**src/rtl/vga_fb_arbiter.sv**
```systemverilog
// Framebuffer arbiter: VGA scan-out prefetch has priority over a pixel writer on one single-port RAM.
// Optional VGA_FB_UNDERFLOW_CNT_EN adds a saturating 16-bit UnderflowCount output.
module vga_fb_arbiter #(
  parameter int H_ACTIVE     = 640,
  parameter int V_ACTIVE     = 480,
  parameter int V_TOTAL      = 525,
  parameter int PIX_PER_WORD = 4,
  parameter int FIFO_DEPTH   = 4,
  parameter int ADDR_W       = 17
) (
  input  logic              Clock25,
  input  logic              Reset_n,
  input  logic [9:0]        HorizontalCounter,
  input  logic [9:0]        VerticalCounter,
  input  logic              HSyncIn,
  input  logic              VSyncIn,
  input  logic              Wr_Req,
  input  logic [ADDR_W-1:0] Wr_Addr,
  input  logic [31:0]       Wr_Data,
  output logic              Wr_Ack,
  output logic [ADDR_W-1:0] Mem_Addr,
  output logic              Mem_WE,
  output logic [31:0]       Mem_WData,
  input  logic [31:0]       Mem_RData,
  output logic [7:0]        Pixel,
  output logic              HSyncOut,
  output logic              VSyncOut,
  output logic              UnderflowFlag
`ifdef VGA_FB_UNDERFLOW_CNT_EN
  , output logic [15:0]     UnderflowCount
`endif
);

  localparam int PW = $clog2(FIFO_DEPTH);
  localparam int CW = PW + 1;
  localparam logic [9:0] H_ACT  = 10'(H_ACTIVE);
  localparam logic [9:0] V_ACT  = 10'(V_ACTIVE);
  localparam logic [9:0] V_LAST = 10'(V_TOTAL - 1);
  localparam logic [ADDR_W-1:0] LAST_ADDR = ADDR_W'(H_ACTIVE * V_ACTIVE / PIX_PER_WORD - 1);

  logic [31:0]       fifo_mem [FIFO_DEPTH];
  logic [PW-1:0]     rd_ptr, wr_ptr;
  logic [CW-1:0]     count;
  logic              pending, armed, fetch_active;
  logic [ADDR_W-1:0] fetch_addr;
  logic [1:0]        phase;
  logic              active, frame_start, need_read, fifo_empty;
  logic              pix_en, pop, push, underflow_now;
  logic [31:0]       head;

  assign active      = (HorizontalCounter < H_ACT) && (VerticalCounter < V_ACT);
  assign frame_start = (HorizontalCounter == '0) && (VerticalCounter == V_LAST);
  // count + pending never exceeds FIFO_DEPTH, so CW bits cannot overflow here
  assign need_read   = fetch_active && ((count + CW'(pending)) < CW'(FIFO_DEPTH));

  assign Wr_Ack    = Reset_n && Wr_Req && !need_read;
  assign Mem_WE    = Wr_Ack;
  assign Mem_WData = Wr_Data;
  assign Mem_Addr  = need_read ? fetch_addr : Wr_Addr;

  assign fifo_empty    = (count == '0);
  assign pix_en        = active && armed;
  assign pop           = pix_en && !fifo_empty && (phase == 2'd3);
  assign underflow_now = pix_en && fifo_empty;
  assign push          = pending;
  assign head          = fifo_mem[rd_ptr];

  always_ff @(posedge Clock25) begin
    if (Reset_n && push && !frame_start) fifo_mem[wr_ptr] <= Mem_RData;
  end

  always_ff @(posedge Clock25) begin
    if (!Reset_n) begin
      Pixel         <= 8'h00;
      HSyncOut      <= 1'b1;
      VSyncOut      <= 1'b1;
      UnderflowFlag <= 1'b0;
      rd_ptr        <= '0;
      wr_ptr        <= '0;
      count         <= '0;
      pending       <= 1'b0;
      fetch_addr    <= '0;
      phase         <= 2'd0;
      armed         <= 1'b0;
      fetch_active  <= 1'b0;
    end else begin
      HSyncOut <= HSyncIn;
      VSyncOut <= VSyncIn;
      Pixel    <= (pix_en && !fifo_empty) ? head[{phase, 3'b000} +: 8] : 8'h00;
      if (underflow_now) UnderflowFlag <= 1'b1;
      // frame start drops both the word landing now and any read issued this cycle
      if (frame_start) begin
        rd_ptr       <= '0;
        wr_ptr       <= '0;
        count        <= '0;
        pending      <= 1'b0;
        fetch_addr   <= '0;
        phase        <= 2'd0;
        armed        <= 1'b1;
        fetch_active <= 1'b1;
      end else begin
        pending <= need_read;
        if (need_read) begin
          fetch_addr <= fetch_addr + ADDR_W'(1);
          if (fetch_addr == LAST_ADDR) fetch_active <= 1'b0;
        end
        if (push) wr_ptr <= wr_ptr + PW'(1);
        if (pop)  rd_ptr <= rd_ptr + PW'(1);
        count <= count + CW'(push) - CW'(pop);
        if (pix_en) phase <= phase + 2'd1;
      end
    end
  end

`ifdef VGA_FB_UNDERFLOW_CNT_EN
  always_ff @(posedge Clock25) begin
    if (!Reset_n)
      UnderflowCount <= 16'h0000;
    else if (underflow_now && (UnderflowCount != 16'hFFFF))
      UnderflowCount <= UnderflowCount + 16'd1;
  end
`endif

endmodule
```
**config.mk**
```make
export PLATFORM = ihp-sg13g2
export DESIGN_NAME = vga_fb_arbiter
export DESIGN_NICKNAME = d
export VERILOG_FILES = /design/src/rtl/vga_fb_arbiter.sv
export SDC_FILE = /design/constraint.sdc
export NUM_CORES = 1
export LEC_CHECK = 0
export BUFFER_PORTS_ARGS = -buffer_cell sg13g2_buf_4
export CAP_MARGIN = 20
export CORE_MARGIN = 20
export CORE_UTILIZATION = 35
export CTS_CLUSTER_DIAMETER = 150
export DETAILED_ROUTE_END_ITERATION = 10
export SLEW_MARGIN = 0
export SYNTH_ARGS = -nofsm -noshare
export SYNTH_HDL_FRONTEND = slang
export SYNTH_SLANG_ARGS = --single-unit
```
**constraint.sdc**
```tcl
create_clock -name Clock25 -period 1.6 [get_ports Clock25]
set_input_delay 0.08 -clock Clock25 [delete_from_list [all_inputs] [get_ports Clock25]]
set_output_delay 0.08 -clock Clock25 [all_outputs]
set_load 0.05 [all_outputs]
```
==> results of run 1 <==
## cells in the mapped netlist
| cell type | number |
|---|---|
| a21o_1 | 2 |
| a21oi_1 | 12 |
| a22oi_1 | 16 |
| and2_1 | 3 |
| and3_1 | 5 |
| and4_1 | 4 |
| buf_1 | 47 |
| buf_16 | 3 |
| buf_2 | 13 |
| buf_4 | 2 |
| buf_8 | 13 |
| dfrbpq_1 | 170 |
| inv_1 | 6 |
| inv_4 | 1 |
| mux2_1 | 144 |
| mux4_1 | 32 |
| nand2_1 | 13 |
| nand2b_1 | 5 |
| nand2b_2 | 1 |
| nand3_1 | 10 |
| nand3b_1 | 1 |
| nand4_1 | 10 |
| nor2_1 | 29 |
| nor2b_1 | 3 |
| nor2b_2 | 1 |
| nor3_1 | 7 |
| nor3_2 | 1 |
| nor4_1 | 2 |
| nor4_2 | 6 |
| o21ai_1 | 7 |
| or3_1 | 1 |
| or4_1 | 1 |
| tiehi | 1 |
| xnor2_1 | 9 |
| xor2_1 | 15 |
## metrics by stage
stage | worst slack (ns) | total power, mW
3_5_place_dp | -0.00598 | 6.55
4_1_cts | 0.00902 | 11.0
2_1_floorplan | 0.223 | 6.42
3_3_place_gp | 0.0410 | 6.55
5_1_grt | 0.00208 | 11.2
6_report | 0.0902 | 10.9
## final timing paths
check                                  start                         end  slack, ns
hold / removal          HorizontalCounter[2]          armed$_SDFFE_PN0P_       0.16
setup / recovery         count[1]$_SDFF_PP0_                 Mem_Addr[4]       0.09
hold reg to reg   UnderflowFlag$_SDFFE_PN0P_  UnderflowFlag$_SDFFE_PN0P_       0.28
setup reg to reg          pending$_SDFF_PP0_    fifo_mem[0][7]$_DFFE_PP_       0.16
## power groups by stage
| stage | registers, mW | logic (mW) | clock network [mW] |
|---|---|---|---|
| global route | 6.04 | 0.583 | 4.63 |
| finish | 6.03 | 0.537 | 4.37 |
| CTS | 6.03 | 0.537 | 4.44 |
| global placement | 6.08 | 0.469 | 0 |
| detailed placement | 6.08 | 0.474 | 0 |
| floorplan | 6.05 | 0.361 | 0 |
## cell type report
class                   count  area, sq um
fillers                  2281        21900
flip-flops and latches    170         8330
multi-input cells         340         5580
repair buffers            194         2650
clock buffers              49         1500
tie cells                 170         1230
clock inverters            10         54.4
inverters                   7         43.5
## sequential cells by signal, summed over array words and instances, names as in the netlist, named ones only
name,cells
fifo_mem,128
UnderflowFlag,1
pending,1
armed,1
fetch_addr,17
count,3
phase,2
wr_ptr,2
fetch_active,1
VSyncOut,1
HSyncOut,1
Pixel,8
rd_ptr,2
## critical path, cell delays in order, from the launching register on
cell      delay, ns
dfrbpq_1       0.22
and3_2         0.20
mux2_2         0.23
buf_2          0.13
mux2_1         0.15
buf_4          0.13
## kinds of logic (layout without fill, tap and decap cells)
logic type             Yosys count  in the layout  synth area share (%)
flip-flops                     170            170                  55.9
AND/OR/NAND/NOR                103            103                  6.89
AO/OA/AOI/OAI                   37             37                  2.49
buffers and inverters           85            260                  6.55
XOR/XNOR                        24             24                  2.34
other                            1            170                0.0488
multiplexers                   176            176                  25.7
## timing repair
action	in CTS	in global routing
hold buffers	40	0
gates resized for setup	9	2
endpoints found under the setup margin	18	18
setup buffers	1	2
endpoints found under the hold margin	132	0
## cell usage in the layout (no fill, tap or decap), types with 2 or more instances in the layout
master	netlist	final
tiehi	1	170
dfrbpq_1	170	168
mux2_1	144	142
buf_4	2	111
dlygate4sd3_1	0	40
buf_8	13	36
mux4_1	32	32
nor2_1	29	29
buf_1	47	26
inv_1	6	16
a22oi_1	16	16
buf_16	3	16
xor2_1	15	15
buf_2	13	14
nand2_1	13	13
a21oi_1	12	12
nand4_1	10	10
nand3_1	10	10
xnor2_1	9	9
o21ai_1	7	7
nor3_1	7	7
nor4_2	6	6
nand2b_1	5	5
and3_1	5	4
and4_1	4	4
nor2b_1	3	3
and2_1	3	3
mux2_2	0	2
a21o_1	2	2
nor4_1	2	2
dfrbpq_2	0	2
## per-layer routing
metal	wire length [um]	share of wire, %	up-vias	track usage, %
Metal4	239	0.91	2	0.121
Metal5	7	0.027	-	0
Metal3	12400	47	37	10.1
Metal1	-	-	2797	-
Metal2	13600	52	2266	13.2
==> summary.txt, run 1 <==
Run status
  – Run status: finished with violations
  – Failing checks: fanout limit

STA
  – Total negative slack for setup checks: 0 ns
  – Fin crit share: 94.4%
  – Slew at the pin closest to its max-slew limit: 0.597 ns
  – Min cycle time layout: 1.51 ns
  – Setup repair after global routing missed its margin: no
  – Number of pins exceeding their max-slew limit in the final report: 0
  – Final Setup Violations: 0
  – Hold Vio Cnt, Final: 0
  – Max-fanout violation count: 1
  – Headroom to the max-slew limit: 76.2%
  – Smallest hold slack: 0.155 ns
  – Max frequency: 0.662 GHz
  – Clock skew after layout: 0.0105 ns

Final layout
  – Number of nets at the end of the flow: 1,038
  – Final cell utilization of the core: 47.0%
  – Number of antenna cells inserted: 0
  – Final design instance area without fill: 19,400 sq um
  – Synth-to-layout area growth: 30.3%
  – Ratio of cells with drive above 1 in the final layout: 20.4%
  – Layout Cells excl Fill: 940

Yosys
  – Cell type contributing the most total cell area after synthesis: dfrbpq_1
  – Area contributors post-synth: dfrbpq_1 (56%), mux2_1 (18%), mux4_1 (8.2%)
  – Number of cells produced by synthesis: 596
  – Combined area of all synthesized cells: 14,900 sq um
  – Part of the Yosys area used for sequential elements: 55.9%
  – Fraction of post-synthesis cell area in the top cell type by area: 55.9%
  – Number of storage elements in the synthesis netlist: 170
  – Cell variety after synth: 35
  – Yosys warnings: 1
  – Average size of a mapped cell: 25.0 sq um

Clocking
  – CTS H-tree depth: 5
  – Clock transition at the register clock pins on the worst setup and hold paths after CTS: 0.03 ns
  – Maximum clock path buffer count: 3
  – Latest clock arrival within the worst-skew pair: 0.37 ns
  – TritonCTS Buffers: 49
  – CTS tree: done
  – Sinks on the clock net: 170
  – Clock tree root driver cell: buf_8

Setup path
  – Worst setup EP type: primary output
  – Data required time at the worst endpoint: 1.52 ns
  – Start-to-end type of the worst setup path: reg -> out
  – Biggest fanout along the worst timing path: 5
  – Category of the worst setup path launch point: flop
  – Worst endpoint data arrival time: 1.43 ns
  – Length in cells of the worst reg-to-reg path: 4

Route
  – Via count: 5,102
  – Final routed wirelength across all metal layers: 26,200 um
  – DRC marker count from the first detailed-route iteration: 132
  – Antenna violation net count after detailed routing: 0
  – Routed wire length per instance: 27.9 um
  – 1st-pass router iterations: 5
  – DR DRC count: 0
  – Average via count per standard cell: 5.43

Floorplanning
  – TAP cells: 0
  – Total core area: 41,300 sq um
  – IO Pins: 168
  – Initial standard-cell utilization of the core: 36.1%
  – Die Outline Area: 60,600 sq um
  – Width of the die: 246 um
  – Core Rows: 53
  – Die height: 246 um

Global routing
  – Maximum number of pins on one net before global-route repair: 17
  – Global-route wire length before repair: 40,200 um
  – Vias in the first global route: 5,780
  – Global-route total usage across every layer: 5.77%
  – GRT Residual Overflow: 0
  – Antenna violations before repair: 0

Pwr
  – Combinational share of power: 4.9%
  – Sw power: 1.67 mW
  – Clock power share: 40.0%
  – Design internal power: 9.27 mW
  – Highest ir drop seen on vdd: 0.0178 V
  – Power per standard cell area: 564 nW/um^2
  – Proportion of total power due to net switching: 15.2%
  – Static Leakage: 1520 nW
  – Relative contribution of sequential cells to total power: 55.1%

Worst hold path
  – Min-delay worst type: in -> reg
  – Number of cells on the worst hold path: 5

Placed design
  – Placer congestion estimate: 0.529
  – Instance count after placement with tap cells included: 838
  – Buffers on Ports: 103
  – Detail Placement HPWL: 19,900 um
  – Placed inst area: 17,100 sq um

Run
  – Reported max-cap violation count: 0
Note: power is estimated with default switching activity, not from simulation.
==> inputs of run 2 (changes only) <==
--- a/config.mk
+++ b/config.mk
@@ -11,6 +11,8 @@
 export CORE_UTILIZATION = 35
 export CTS_CLUSTER_DIAMETER = 150
 export DETAILED_ROUTE_END_ITERATION = 10
+export GPL_TIMING_DRIVEN = 0
+export PLACE_DENSITY = 0.55
 export SLEW_MARGIN = 0
 export SYNTH_ARGS = -nofsm -noshare
 export SYNTH_HDL_FRONTEND = slang
==> summary.txt, run 2 (synthesis gave the netlist of run 1 again) <==
Run status
  – Run status: finished with violations
  – Failing checks: fanout limit

Setup path
  – Category of the worst setup path launch point: flop
  – Top delay family on crit path: buffers and inverters
  – Data required time at the worst endpoint: 1.83 ns
  – Cell Chain, Critical Path: buf_1 -> buf_2 -> buf_2 -> mux4_1 -> a22oi_1 -> a21oi_1
  – Biggest fanout along the worst timing path: 8
  – Combined buffer and inverter count along the critical path: 3
  – Start-to-end type of the worst setup path: reg -> reg
  – Top cell by count, worst path: buf_2
  – Worst endpoint data arrival time: 1.76 ns
  – Largest stage delay on the critical path: 0.29 ns
  – Worst setup EP type: flop
  – Critical-path top delay cell: mux4_1

STA
  – Max-fanout violation count: 1
  – Number of pins exceeding their max-slew limit in the final report: 0
  – Setup repair after global routing missed its margin: no
  – Min cycle time layout: 1.53 ns
  – Total negative slack for setup checks: 0 ns
  – Slew at the pin closest to its max-slew limit: 0.409 ns
  – Headroom to the max-slew limit: 83.7%
  – Max frequency: 0.654 GHz
  – Final Setup Violations: 0
  – Clock skew after layout: 0.00480 ns
  – Fin crit share: 95.6%
  – Hold Vio Cnt, Final: 0
  – Smallest hold slack: 0.131 ns
  – Final setup margin: 0.0704 ns

Pwr
  – Combinational share of power: 6.2%
  – Power per standard cell area: 537 nW/um^2
  – Proportion of total power due to net switching: 15.8%
  – Design internal power: 9.33 mW
  – Highest ir drop seen on vdd: 0.00677 V
  – Relative contribution of sequential cells to total power: 54.4%
  – Sw power: 1.75 mW
  – Static Leakage: 1460 nW
  – Clock power share: 39.4%

Placed design
  – Buffers on Ports: 134
  – Placer congestion estimate: 0.562
  – Instance count after placement with tap cells included: 925
  – Setup slack after placement: -0.198 ns
  – Detail Placement HPWL: 23,800 um
  – Placed inst area: 18,200 sq um

Floorplanning
  – Die height: 246 um
  – IO Pins: 168
  – Die Outline Area: 60,600 sq um
  – Width of the die: 246 um
  – Core Rows: 53
  – Total core area: 41,300 sq um
  – Initial standard-cell utilization of the core: 36.1%
  – TAP cells: 0

Final layout
  – Layout Cells excl Fill: 1,027
  – Count of filler cells inserted in the layout: 2,237
  – Flip-flop count of the largest register after layout: 128
  – Number of nets at the end of the flow: 1,125
  – Highest-count cells in the layout ignoring fill and taps: tiehi (170), dfrbpq_1 (167), mux2_1 (142)
  – Number of antenna cells inserted: 0
  – Register with the highest flop count: fifo_mem
  – Registers with the highest flip-flop counts: fifo_mem: 128 flops, fetch_addr: 17 flops, Pixel: 8 flops
  – Final design instance area without fill: 20,600 sq um
  – Most frequent standard cell in the layout excluding fill and tap cells: tiehi
  – Ratio of cells with drive above 1 in the final layout: 22.9%
  – Synth-to-layout area growth: 38.6%

Clocking
  – Clock transition at the register clock pins on the worst setup and hold paths after CTS: 0.03 ns
  – Clock tree root driver cell: buf_8
  – CTS H-tree depth: 5
  – TritonCTS Buffers: 49
  – CTS tree: done
  – Maximum clock path buffer count: 3
  – Latest clock arrival within the worst-skew pair: 0.37 ns
  – Sinks on the clock net: 170

Route
  – Routed length on Metal3: 14,400 um
  – Via count: 5,470
  – Routed wire length per instance: 30.0 um
  – Final routed wirelength across all metal layers: 30,800 um
  – DR DRC count: 0
  – Metal2 wire length: 16,100 um
  – DRC marker count from the first detailed-route iteration: 198
  – Sum of Metal4 wire segment lengths after detailed routing: 294 um
  – Antenna violation net count after detailed routing: 0
  – 1st-pass router iterations: 4
  – Average via count per standard cell: 5.33

Global routing
  – GRT Residual Overflow: 0
  – Vias in the first global route: 6,298
  – Global-route total usage across every layer: 6.90%
  – Antenna violations before repair: 0
  – Maximum number of pins on one net before global-route repair: 17
  – Global-route wire length before repair: 47,100 um

Worst hold path
  – Min-delay worst type: in -> reg

Run
  – Reported max-cap violation count: 0
==> run 2: cell count changes in the layout (fill, tap and decap cells not counted), moves of 2 or more <==
cell / before / now
buf_4: 111 / 132
buf_1: 26 / 74
buf_2: 14 / 9
buf_8: 36 / 58
dlygate4sd3_1: 40 / 38
buf_16: 16 / 19
==> run 2: worst register-to-register path, stage delays in order (launching register included) <==
cell,delay (ns)
dfrbpq_1,0.16
buf_1,0.17
buf_2,0.20
buf_2,0.26
mux4_1,0.29
a22oi_1,0.18
a21oi_1,0.13
==> run 2: area by class of cell <==
cell class / instances / area (sq um) / area share (%)
Buffer: 72 / 902 / 4.37
Clock buffer: 49 / 1500 / 7.29
Clock inverter: 10 / 54.4 / 0.264
Inverter: 7 / 43.5 / 0.211
Multi-Input combinational cell: 340 / 5580 / 27.1
Sequential cell: 170 / 8330 / 40.4
Tie cell: 170 / 1230 / 5.98
Timing Repair Buffer: 209 / 2980 / 14.4
==> run 2: path summary, 6_finish.rpt <==
path                         startpoint                    endpoint  slack [ns]  cells past startpoint
min reg2reg  UnderflowFlag$_SDFFE_PN0P_  UnderflowFlag$_SDFFE_PN0P_        0.29                      2
min                HorizontalCounter[2]       phase[1]$_SDFFE_PP0P_        0.13                      6
max reg2reg                        flop         Pixel[5]$_SDFF_PN0_        0.07                      6
max                                flop         Pixel[5]$_SDFF_PN0_        0.07                      6
==> run 2: through the flow <==
stage               power (mW)  utilization, %
finish                    11.1            50.0
global route              11.4            50.0
CTS                       11.1            49.9
detailed placement        6.69            44.2
global placement          6.68            43.8
floorplan                 6.42               -
==> run 2: power groups by stage <==
stage	Clock, mW	Sequential, mW	Combinational, mW
after floorplan	0	6.05	0.361
after global placement	0	6.07	0.611
after detailed placement	0	6.07	0.615
after CTS	4.42	6.03	0.682
after global routing	4.61	6.04	0.738
final	4.37	6.03	0.683
==> run 2: timing repair <==
action / 4_1_cts / 5_1_grt
resized for setup: 22 / 8
setup endpoints to repair: 75 / 41
hold buffers: 38 / 0
pin swaps: 3 / 1
cloned: 0 / 0
hold endpoints to repair: 135 / 0
setup buffers: 6 / 5
==> run 2: metal layers <==
| layer | GRT usage [%] | share of wire [%] | vias up |
|---|---|---|---|
| Metal5 | 0 | 0.019 | - |
| Metal4 | 0.0643 | 0.95 | 2 |
| Metal3 | 11.7 | 47 | 47 |
| Metal2 | 16.2 | 52 | 2441 |
| Metal1 | - | - | 2980 |
